==> config.mk <==
export PLATFORM = ihp-sg13g2
export DESIGN_NAME = sync_fifo_ctrl
export DESIGN_NICKNAME = d
export VERILOG_FILES = /design/src/rtl/sync_fifo_ctrl.sv
export SDC_FILE = /design/constraint.sdc
export NUM_CORES = 1
export LEC_CHECK = 0
export BUFFER_PORTS_ARGS = -buffer_cell sg13g2_buf_2
export CORE_ASPECT_RATIO = 2
export CORE_MARGIN = 24
export CORE_UTILIZATION = 54
export DETAILED_ROUTE_END_ITERATION = 6
export PLACE_DENSITY_LB_ADDON = 0.08
export SYNTH_ARGS = -nofsm -noshare
export SYNTH_HDL_FRONTEND = slang
export SYNTH_SLANG_ARGS = --single-unit
==> constraint.sdc <==
create_clock -name in_clock -period 1.7 [get_ports in_clock]
set_input_delay 0.34 -clock in_clock [delete_from_list [all_inputs] [get_ports in_clock]]
set_output_delay 0.34 -clock in_clock [all_outputs]
set_load 0.02 [all_outputs]
==> src/rtl/sync_fifo_ctrl.sv <==
// Single-clock FIFO with its own storage, fill count, programmable almost flags
// and sticky overflow/underflow error flags.
module sync_fifo_ctrl #(
  parameter int DATA_WIDTH         = 8,
  parameter int FIFO_ASIZE         = 4,
  parameter int ALMOST_FULL_LEVEL  = 2**FIFO_ASIZE - 2,
  parameter int ALMOST_EMPTY_LEVEL = 2
) (
  input  logic                  in_clock,
  input  logic                  in_reset,
  input  logic                  in_put,
  input  logic                  in_take,
  input  logic [DATA_WIDTH-1:0] in_data,
  input  logic                  in_clear_errors,
  output logic [DATA_WIDTH-1:0] out_data,
  output logic                  out_empty,
  output logic                  out_full,
  output logic                  out_almost_full,
  output logic                  out_almost_empty,
  output logic [FIFO_ASIZE:0]   out_count,
  output logic                  out_overflow,
  output logic                  out_underflow
);

  localparam int                DEPTH  = 2**FIFO_ASIZE;
  localparam logic [FIFO_ASIZE:0] C_DEPTH = (FIFO_ASIZE+1)'(DEPTH);
  localparam logic [FIFO_ASIZE:0] C_AF    = (FIFO_ASIZE+1)'(ALMOST_FULL_LEVEL);
  localparam logic [FIFO_ASIZE:0] C_AE    = (FIFO_ASIZE+1)'(ALMOST_EMPTY_LEVEL);
  localparam logic [FIFO_ASIZE:0] C_ZERO  = '0;

  logic [DATA_WIDTH-1:0] r_mem [DEPTH];

  logic [FIFO_ASIZE:0]   r_wr_ptr;
  logic [FIFO_ASIZE:0]   r_rd_ptr;
  logic [FIFO_ASIZE:0]   r_count;
  logic [DATA_WIDTH-1:0] r_data;
  logic                  r_empty;
  logic                  r_full;
  logic                  r_almost_full;
  logic                  r_almost_empty;
  logic                  r_overflow;
  logic                  r_underflow;

  logic                  w_take_ok;
  logic                  w_put_ok;
  logic [FIFO_ASIZE:0]   w_count_next;
  logic [FIFO_ASIZE-1:0] w_wr_addr;
  logic [FIFO_ASIZE-1:0] w_rd_addr;

  // A take never falls through from a same-cycle put; a put at full needs a
  // concurrent accepted take to free a slot.
  assign w_take_ok = in_take && !r_empty;
  assign w_put_ok  = in_put && (!r_full || w_take_ok);
  assign w_wr_addr = r_wr_ptr[FIFO_ASIZE-1:0];
  assign w_rd_addr = r_rd_ptr[FIFO_ASIZE-1:0];

  always_comb begin
    w_count_next = r_count;
    if (w_put_ok && !w_take_ok) begin
      w_count_next = r_count + 1'b1;
    end else if (w_take_ok && !w_put_ok) begin
      w_count_next = r_count - 1'b1;
    end
  end

  // Storage has no reset so it maps onto block RAM.
  always_ff @(posedge in_clock) begin
    if (!in_reset && w_put_ok) begin
      r_mem[w_wr_addr] <= in_data;
    end
  end

  always_ff @(posedge in_clock) begin
    if (in_reset) begin
      r_wr_ptr       <= '0;
      r_rd_ptr       <= '0;
      r_count        <= '0;
      r_data         <= '0;
      r_empty        <= 1'b1;
      r_full         <= 1'b0;
      r_almost_full  <= (C_ZERO >= C_AF);
      r_almost_empty <= (C_ZERO <= C_AE);
      r_overflow     <= 1'b0;
      r_underflow    <= 1'b0;
    end else begin
      if (w_put_ok) begin
        r_wr_ptr <= r_wr_ptr + 1'b1;
      end
      if (w_take_ok) begin
        r_rd_ptr <= r_rd_ptr + 1'b1;
        r_data   <= r_mem[w_rd_addr];
      end
      r_count        <= w_count_next;
      r_empty        <= (w_count_next == C_ZERO);
      r_full         <= (w_count_next == C_DEPTH);
      r_almost_full  <= (w_count_next >= C_AF);
      r_almost_empty <= (w_count_next <= C_AE);
      // A new error event wins over a same-cycle clear.
      if (in_put && !w_put_ok) begin
        r_overflow <= 1'b1;
      end else if (in_clear_errors) begin
        r_overflow <= 1'b0;
      end
      if (in_take && !w_take_ok) begin
        r_underflow <= 1'b1;
      end else if (in_clear_errors) begin
        r_underflow <= 1'b0;
      end
    end
  end

  assign out_data         = r_data;
  assign out_empty        = r_empty;
  assign out_full         = r_full;
  assign out_almost_full  = r_almost_full;
  assign out_almost_empty = r_almost_empty;
  assign out_count        = r_count;
  assign out_overflow     = r_overflow;
  assign out_underflow    = r_underflow;

endmodule

* Word-level counts from Yosys, hierarchy flattened
Memory sizes are Yosys's and may differ from the RTL's. A register that Yosys moved wholly into a read port is not among the register bits.
Index checks and enable logic that the tools add are counted.
** Operators by class
- Equality and inequality tests :: 1
- Muxes and demuxes :: 7
- Reductions and logical operators :: 16
- $lt $le $gt $ge :: 2
- $add $sub $neg :: 4
** Operators by type and width (count)
- $add 5x1->5 const B :: 3
- $mux 5 :: 2
- $logic_and 1x1->1 :: 7
- $eq 5x5->1 const B :: 1
- $ge 5x4->1 const B :: 1
- $le 5x2->1 const B :: 1
- $logic_not 1->1 :: 5
- $logic_not 5->1 :: 1
- $mux 1 :: 5
- $sub 5x1->5 const B :: 1
- $reduce_bool 2->1 :: 2
- $logic_or 1x1->1 :: 1
** Storage, ports and cells
- Output and inout bits :: 19
- Word-level logic and storage cells :: 40
- Register bits :: 21
- Memories :: 1
- Input bits :: 13
- RAM bits :: 128
** Memory list
- r_mem :: words 16, bits a word 8, rd ports 1, clocked after Yosys merged registers in 1, wr ports 1, RTL line 31 : logic [DATA_WIDTH-1:0] r_mem [DEPTH];

* Longest topological paths before layout
Gate-level depths: netlist of run 1.
- Word-level depth :: 9
- Mapped depth :: 7
- Mapped depth without buffers :: 5

* Least setup slack after synthesis of run 1
OpenSTA, ideal clock, no wires.
- Kind :: in2reg
- Start point :: input in_take
- End point :: memory r_mem[11][0]
- Path buffers :: 2
- Required time :: 1.578 ns
- Slack :: 0.378 ns
- Data arrival time :: 1.199 ns
- Stages on the path :: 7
- Cells stage by stage :: nand2b_1 buf_4 a21oi_2 nand4_1 nor3_2 buf_8 mux2_1
** Between the ends
- Longest elaborated chain between the ends :: 6
** Ends and longest elaborated chain
- from (decl) :: RTL line 12 : input logic in_take,
- $logic_and 1x1->1 :: RTL line 52 : assign w_take_ok = in_take && !r_empty;
- $logic_or 1x1->1 :: RTL line 53 : assign w_put_ok = in_put && (!r_full || w_take_ok);
- $logic_and 1x1->1 :: RTL line 53
- $logic_and 1x1->1 :: RTL line 68 : if (!in_reset && w_put_ok) begin
- $mux 1 :: RTL line 68
- $mux 1 (not written as such) :: RTL line 69 : r_mem[w_wr_addr] <= in_data;
- to (decl) :: RTL line 31
No other way between the ends.

* Final worst setup path of run 1
- Start point :: register r_empty, in the netlist out_empty
- End point :: memory r_mem[15][7]
** Between the ends
- Longest elaborated chain between the ends :: 7
** Ends and longest elaborated chain
- from (decl) :: RTL line 37 : logic r_empty;
- from (signal assigned) :: RTL line 94 : r_empty <= (w_count_next == C_ZERO);
- $logic_not 1->1 :: RTL line 52
- $logic_and 1x1->1 :: RTL line 52
- $logic_or 1x1->1 :: RTL line 53
- $logic_and 1x1->1 :: RTL line 53
- $logic_and 1x1->1 :: RTL line 68
- $mux 1 :: RTL line 68
- $mux 1 (not written as such) :: RTL line 69
No other way between the ends.

==> results_dict.tcl, run 1 <==
set metrics [dict create \
    clock_skew_ns 0.00378 \
    drt-pass1-iter-count 4 \
    synth_area_leader_cell "dfrbpq_1" \
    drive_gt1_frac 0.143 \
    drv_slew 0 \
    n_tap_cell 0 \
    tightest_slew_ns 0.318 \
    yosysSeqAreaShare 0.571 \
    clockRootBuffer "buf_8" \
    numCtsBuffers 49 \
    clock.fmax_ghz 0.697 \
    synth_flop_cell "dfrbpq_1" \
    wl_um 23000 \
    max_stage_delay_ns 0.30 \
    synthCells 540 \
    finalSetupTns_ns 0 \
    place.detailed.hpwl_um 17700 \
    ir_drop_mv 6.80 \
    core_um2 24300 \
    cp.arrival_ns 1.68 \
    synth_seq_cells 155 \
    end_kind "register" \
    critical_path_buf_inv_count 1 \
    h-tree-depth 5 \
    worstHoldPathType "primary input to register" \
    drv_fanout 1 \
    netlist_area_um2 13300 \
    max-slew-margin-rel 0.873 \
    grt_pass1_wl_um 35900 \
    cts_buffer_depth 3 \
    die_x_um 159 \
    start_kind "register" \
    placed_cell_area_um2 14700 \
    drc 0 \
    grt_pass1_vias 4987 \
    critPathSlowestCell "nand4_1" \
    area_growth_pct 22.1 \
    leakage_nw 619 \
    rsz0062_at_grt "false" \
    via_per_inst 5.88 \
    worstPathRequired_ns 1.94 \
    num_io_pins 32 \
    antenna_found_initial 0 \
    cts-resized-gates 0 \
    grt_usage 0.0744 \
    num-nets-final 794 \
    ys_types 32 \
    outcome "finished with violations" \
    min_period_ns 1.44 \
    clkLatencyLatePin_ns 0.36 \
    cap_viol_max_count 0 \
    powerDensity_nw_per_um2 654 \
    grt_max_degree 17 \
    io_buffers 31 \
    synth.area.top_cells "dfrbpq_1 57%, mux2_1 19%, mux4_1 8.6%, buf_1 1.9%, o21ai_1 1.4%" \
    gp_congestion 0.511 \
    cts_tree "built" \
    crit_type "register to register" \
    cp_top_family "simple AND/OR/NAND/NOR gates" \
    finalInstanceArea_um2 16200 \
    synth.avg_cell_area_um2 24.6 \
    rows 58 \
    die_area_um2 42900 \
    setup_viol_count_final 0 \
    first_iter_violations 292 \
    clk_pin_slew_ns 0.03 \
    metal2_length_um 13900 \
    hold_viol 0 \
    cts_sinks 155 \
    synth_common_cells "155 x dfrbpq_1, 140 x mux2_1, 35 x buf_1" \
    ant_nets 0 \
    min_period_over_period 0.844 \
    cts_setup_buffers 0 \
    fin_total_pwr_mw 10.6 \
    ys_warn_count 1 \
    netlist.area_leader.share 0.571 \
    antennaDiodeCount 0 \
    wl_metal4_um 748 \
    worstPathCellList "nand2b_1 > a21oi_2 > nand4_1 > nor2_1 > buf_2 > mux2_1" \
    die_h_um 270 \
    cp_max_fo 8 \
    routed-wl-metal3_um 8420 \
    routedWlPerCell_um 29.4 \
    hold_buffers 0 \
    synth_most_common_cell "dfrbpq_1" \
    violations "fanout limit" \
    vias 4613 \
    initial_utilization 0.547 \
    gr-total-overflow 0 \
]
==> layer usage <==
| metal | part of all wire | vias to the layer above | GRT usage |
|---|---|---|---|
| Metal5 | 0 | - | 0 |
| Metal4 | 0.032 | 0 | 0.000737 |
| Metal3 | 0.37 | 94 | 0.0976 |
| Metal2 | 0.60 | 2098 | 0.214 |
| Metal1 | - | 2421 | - |
==> metrics by stage <==
step,utilization,instances,setup WS (ns),hold WS [ns]
floorplan,-,694,0.378,0.297
global placement,0.605,730,0.122,0.292
detailed placement,0.605,730,0.0890,0.300
CTS,0.668,784,0.241,0.116
global route,0.668,784,0.108,0.124
finish,0.668,784,0.265,0.137
==> flip-flops by register name, indices dropped and copies added (netlist names) <==
name,cells
r_mem,128
out_data,8
out_count,5
r_rd_ptr,4
r_wr_ptr,4
out_almost_empty,1
out_almost_full,1
out_empty,1
out_full,1
out_overflow,1
out_underflow,1
==> cell families (layout without fill, tap and decap cells) <==
logic type                Yosys count  in the layout  share of synthesized area
and+or+nand+nor                    95             95                     0.0641
other                               1            155                   0.000546
DFF                               155            155                      0.571
AOI/OAI and AO/OA                  41             41                     0.0327
muxes                             171            171                      0.278
xor gates and xnor gates           10             10                     0.0109
buffers and inverters              67            157                     0.0423
==> worst reg2reg max path: cells and delay by family (launching register included) <==
kind                   cells  stage delay [ns]
AO/OA/AOI/OAI              1             0.16
buffers and inverters      1             0.19
flip-flops                 1             0.20
multiplexers               1             0.20
AND/OR/NAND/NOR            3             0.57
==> power by group <==
part | internal [mW] | total, mW | switching [mW]
Clock | 2.79 | 4.02 | 1.22
Sequential | 5.47 | 5.62 | 0.155
Combinational | 0.565 | 0.989 | 0.424
==> final timing paths <==
kind | start | end | cells after the start | slack (ns)
hold reg to reg | out_overflow$_SDFFE_PP0P_ | out_overflow$_SDFFE_PP0P_ | 2 | 0.30
setup / recovery | out_empty$_SDFF_PP1_ | r_mem[15][7]$_DFFE_PP_ | 6 | 0.26
hold / removal | in_reset | out_overflow$_SDFFE_PP0P_ | 2 | 0.14
setup reg to reg | out_empty$_SDFF_PP1_ | r_mem[15][7]$_DFFE_PP_ | 6 | 0.26
==> cell type report <==
| type | count | area (µm²) |
|---|---|---|
| Clock buffer | 49 | 1500 |
| Fill cell | 1084 | 8070 |
| Inverter | 8 | 43.5 |
| Sequential cell | 155 | 7590 |
| Multi-Input combinational cell | 317 | 5140 |
| Timing Repair Buffer | 95 | 809 |
| Tie cell | 155 | 1120 |
| Clock inverter | 5 | 27.2 |
==> layout by cell type (no fill, tap or decap), types with 8 or more instances in the layout <==
cell type / count
nand2_1: 20
o21ai_1: 20
nor2_1: 24
mux4_1: 30
a221oi_1: 8
nand2b_1: 8
inv_1: 13
mux2_1: 140
buf_16: 16
nor2b_1: 11
buf_8: 33
tiehi: 155
buf_2: 54
buf_1: 38
dfrbpq_1: 155
Note: power is estimated with default switching activity, not from simulation.
==> run 2, diff against run 1 <==
- clock period: 1.7 -> 1.4 ns (I/O delays scaled with it)
==> run 2 against run 1 <==
Effect of this change: the flow still finishes with violations (fanout limit); die area did not move; maximum frequency up 11%; total power increased by 22%; sequential share of layout area decreased by 0.75 points; global-route usage rose by 0.13 points; first-iteration DRC count is 4.5% higher; register-to-register slack worse by 0.15 ns; design area rose by 1.6%; setup slack got worse by 0.15 ns; clock power up 22%; hold slack got worse by 0.0097 ns; largest cell class unchanged.
==> results_dict.tcl, run 2 (synthesized netlist as in run 1, its figures left out) <==
set metrics [dict create \
    placed_cell_area_um2 15000 \
    dp.cells 737 \
    r2r_start "out_empty$_SDFF_PP1_" \
    tightest_slew_ns 0.292 \
    grt_usage 0.0758 \
    stdcell_count 791 \
    drv_fanout 1 \
    area_growth_pct 24.1 \
    cp_common_cell "mux2_1" \
    initial_utilization 0.547 \
    setup_slack_ns 0.111 \
    cp.arrival_ns 1.52 \
    drive_gt1_frac 0.143 \
    critPathSlowestCell "nor3_1" \
    clockRootBuffer "buf_8" \
    max-slew-margin-rel 0.883 \
    leakage_nw 608 \
    largest_reg_flops 128 \
    max_flop_register "r_mem" \
    via_per_inst 5.97 \
    outcome "finished with violations" \
    end_kind "register" \
    cp_max_fo 4 \
    crit_type "register to register" \
    cts_tree "built" \
    setup_viol_count_final 0 \
    vias 4723 \
    io_buffers 31 \
    place.detailed.hpwl_um 17700 \
    numCtsBuffers 49 \
    grt_pass1_wl_um 36500 \
    violations "fanout limit" \
    max_stage_delay_ns 0.24 \
    ant_nets 0 \
    finalInstanceArea_um2 16500 \
    clock.fmax_ghz 0.776 \
    hold_start "in_reset" \
    num_io_pins 32 \
    utilization 0.679 \
    drv_slew 0 \
    first_iter_violations 305 \
    cts_sinks 155 \
    die_h_um 270 \
    worstHoldPathType "primary input to register" \
    finalSetupTns_ns 0 \
    post-place-ws_ns 0.00837 \
    start_kind "register" \
    cap_viol_max_count 0 \
    worstPathCellList "nand2b_1 > buf_1 > nor3_1 > mux2_1 > mux2_1 > nor4_1" \
    clkLatencyLatePin_ns 0.37 \
    final_cell_mix "155 x dfrbpq_1, 155 x tiehi, 140 x mux2_1" \
    gr-total-overflow 0 \
    worstPathRequired_ns 1.63 \
    die_area_um2 42900 \
    startpoint "out_empty$_SDFF_PP1_" \
    min_period_ns 1.29 \
    ir_drop_mv 7.64 \
    rows 58 \
    nFillCells 1081 \
    die_x_um 159 \
    min_period_over_period 0.921 \
    clock_skew_ns 0.00650 \
    clk_pin_slew_ns 0.03 \
    routedWlPerCell_um 29.5 \
    antenna_found_initial 0 \
    grt_max_degree 17 \
    wl_um 23300 \
    fin_hold_ws_ns 0.128 \
    drt-pass1-iter-count 4 \
    hold_buffers 0 \
    n_tap_cell 0 \
    fin_total_pwr_mw 12.9 \
    powerDensity_nw_per_um2 784 \
    rsz0062_at_grt "false" \
    grt_pass1_vias 5052 \
    hold_viol 0 \
    core_um2 24300 \
    h-tree-depth 5 \
    antennaDiodeCount 0 \
    drc 0 \
    cts_buffer_depth 3 \
    num-nets-final 801 \
    gp_congestion 0.508 \
]
[run 2: changes by cell type in the layout (fill, tap and decap cells not counted)]
cell	change
buf_1	+6
buf_2	-18
buf_4	+7
buf_8	+12
[run 2: final timing paths]
check | to | slack, ns | cells after the start
setup / recovery | out_almost_empty$_SDFF_PP1_ | 0.11 | 6
hold / removal | out_data[1]$_SDFFE_PP0P_ | 0.13 | 2
setup reg to reg | out_almost_empty$_SDFF_PP1_ | 0.11 | 6
hold reg to reg | out_overflow$_SDFFE_PP0P_ | 0.31 | 2
[run 2: routing by layer]
| layer | up-vias | wire length [µm] | global-route usage |
|---|---|---|---|
| Metal1 | 2453 | - | - |
| Metal2 | 2179 | 14200 | 0.217 |
| Metal3 | 89 | 8630 | 0.0996 |
| Metal4 | 2 | 466 | 0.00137 |
| Metal5 | - | 14 | 0 |
[run 2: layout make-up]
type | count | area (µm²) | area share
clock inverters | 5 | 27.2 | 0.00165
inverters | 8 | 43.5 | 0.00264
repair buffers | 102 | 1070 | 0.0651
multi-input cells | 317 | 5140 | 0.311
clock buffers | 49 | 1500 | 0.0911
tie cells | 155 | 1120 | 0.0682
flip-flops and latches | 155 | 7590 | 0.460
[run 2: critical path: cells and delay by family, from the launching register on]
family | cells | cell delay [ns]
buffers and inverters | 1 | 0.10
muxes | 2 | 0.36
and+or+nand+nor | 3 | 0.51
DFF | 1 | 0.19
[run 2: what timing repair did]
item,4_1_cts,5_1_grt
resized for setup,0,1
setup buffers,0,0
setup endpoints to repair,0,1
endpoints found under the hold margin,0,0
[run 2: report_power, final]
part | switching (mW) | internal, mW
clock | 1.50 | 3.39
combinational | 0.518 | 0.704
sequential | 0.189 | 6.64
==> run 3, diff against run 2 <==
- CTS_BUF_LIST: unset -> sg13g2_buf_4 sg13g2_buf_8
==> run 3 against run 2 <==
Effect of this change: die area did not move; clock skew hardly changed; via count decreased by 1.1%; the flow still finishes with violations (fanout limit); highest routed layer is now Metal4; largest power group unchanged.
==> results_dict.tcl, run 3 (synthesized netlist as in run 1, its figures left out) <==
set metrics [dict create \
    violations "fanout limit" \
    cp.arrival_ns 1.44 \
    area_growth_pct 21.5 \
    clkLatencyLatePin_ns 0.30 \
    reg2reg_depth 6 \
    rows 58 \
    io_buffers 31 \
    end_kind "register" \
    antennaDiodeCount 0 \
    num_io_pins 32 \
    grt_pass1_wl_um 36400 \
    drc 0 \
    drt-pass1-iter-count 4 \
    max_stage_delay_ns 0.24 \
    clk_pin_slew_ns 0.03 \
    grt_usage 0.0755 \
    die_area_um2 42900 \
    min_period_ns 1.28 \
    crit_type "register to register" \
    finalInstanceArea_um2 16200 \
    start_kind "register" \
    die_h_um 270 \
    tightest_slew_ns 0.287 \
    core_um2 24300 \
    clock.fmax_ghz 0.779 \
    post-place-ws_ns 0.00837 \
    h-tree-depth 5 \
    drv_slew 0 \
    routedWlPerCell_um 29.4 \
    hold_viol 0 \
    max_flop_register "r_mem" \
    rsz0062_at_grt "false" \
    r2r-end "out_almost_empty$_SDFF_PP1_" \
    leakage_nw 616 \
    setup_viol_count_final 0 \
    hold_depth 2 \
    wl_um 23300 \
    die_x_um 159 \
    hold_start "in_reset" \
    outcome "finished with violations" \
    cts_setup_buffers 0 \
    worstHoldPathType "primary input to register" \
    clock_skew_ns 0.00663 \
    place.detailed.hpwl_um 17700 \
    cap_viol_max_count 0 \
    initial_utilization 0.547 \
    cts_buffer_depth 3 \
    r2r_slack_ns 0.12 \
    gr-total-overflow 0 \
    cp_common_cell "mux2_1" \
    cp_max_fo 4 \
    powerDensity_nw_per_um2 742 \
    num-nets-final 801 \
    hold_end "out_data[1]$_SDFFE_PP0P_" \
    nFillCells 1118 \
    first_iter_violations 323 \
    setup_slack_ns 0.116 \
    ant_nets 0 \
    clockRootBuffer "buf_8" \
    worstPathRequired_ns 1.56 \
    placed_cell_area_um2 15000 \
    drive_gt1_frac 0.143 \
    grt_max_degree 17 \
    worstPathCellList "nand2b_1 > buf_1 > nor3_1 > mux2_1 > mux2_1 > nor4_1" \
    cts_sinks 155 \
    finalSetupTns_ns 0 \
    antenna_found_initial 0 \
    grt_pass1_vias 5062 \
    via_per_inst 5.90 \
    critPathSlowestCell "nor3_1" \
    largest_reg_flops 128 \
    numCtsBuffers 49 \
    drv_fanout 1 \
    vias 4670 \
    ir_drop_mv 6.67 \
    max-slew-margin-rel 0.885 \
    final_cell_mix "155 x dfrbpq_1, 155 x tiehi, 140 x mux2_1" \
    min_period_over_period 0.917 \
    gp_congestion 0.508 \
    cts_tree "built" \
    r2r_start "out_empty$_SDFF_PP1_" \
    n_tap_cell 0 \
]
[run 3: changes by cell type in the layout (fill, tap and decap cells not counted)]
cell,before,now
buf_16,16,0
buf_8,45,61
[run 3: area by class of cell]
cell class	instances	area, µm²	share of cell area
Sequential cell	155	7590	0.470
Inverter	8	43.5	0.00270
Tie cell	155	1120	0.0696
Clock buffer	49	1160	0.0715
Multi-Input combinational cell	317	5140	0.318
Timing Repair Buffer	102	1070	0.0665
Clock inverter	5	27.2	0.00168
[run 3: power breakdown]
group          switching, mW  internal [mW]  total (mW)
clock                   1.36           2.57        3.93
combinational          0.519          0.704        1.22
sequential             0.190           6.64        6.83
total                   2.07           9.91        12.0
[run 3: worst max path at each step]
stage,end,startpoint,cells after the start
floorplan,r_mem[11][0]$_DFFE_PP_,in_take,7
global placement,out_almost_empty$_SDFF_PP1_,in_take,7
detailed placement,r_mem[2][5]$_DFFE_PP_,in_take,7
CTS,out_data[2]$_SDFFE_PP0P_,r_rd_ptr[1]$_SDFFE_PP0P_,7
global route,out_data[2]$_SDFFE_PP0P_,r_rd_ptr[0]$_SDFFE_PP0P_,7
finish,out_almost_empty$_SDFF_PP1_,out_empty$_SDFF_PP1_,6
[run 3: worst max-delay path: cells and delay by family (launching register included)]
family	cells	cell delay [ns]
AND/OR/NAND/NOR	3	0.50
buffers and inverters	1	0.10
flip-flops	1	0.19
multiplexers	2	0.36
[run 3: what timing repair did]
item,in CTS,in global routing
hold buffers,0,0
resized for setup,0,1
setup endpoints to repair,0,1
[run 3: metal layers]
metal / wire length, µm / vias up / global-route usage
Metal5: 0 / - / 0
Metal4: 541 / 0 / 0.00200
Metal3: 8570 / 68 / 0.0988
Metal2: 14200 / 2153 / 0.216
Metal1: - / 2449 / -
[run 3: per-stage QoR]
| step | power [mW] | hold WS, ns | util | std cells |
|---|---|---|---|---|
| after floorplan | 7.76 | 0.297 | - | 694 |
| after global placement | 8.06 | 0.292 | 0.616 | 737 |
| after detailed placement | 8.10 | 0.310 | 0.616 | 737 |
| after CTS | 12.0 | 0.174 | 0.665 | 791 |
| after global routing | 12.3 | 0.175 | 0.665 | 791 |
| final | 12.0 | 0.190 | 0.665 | 791 |
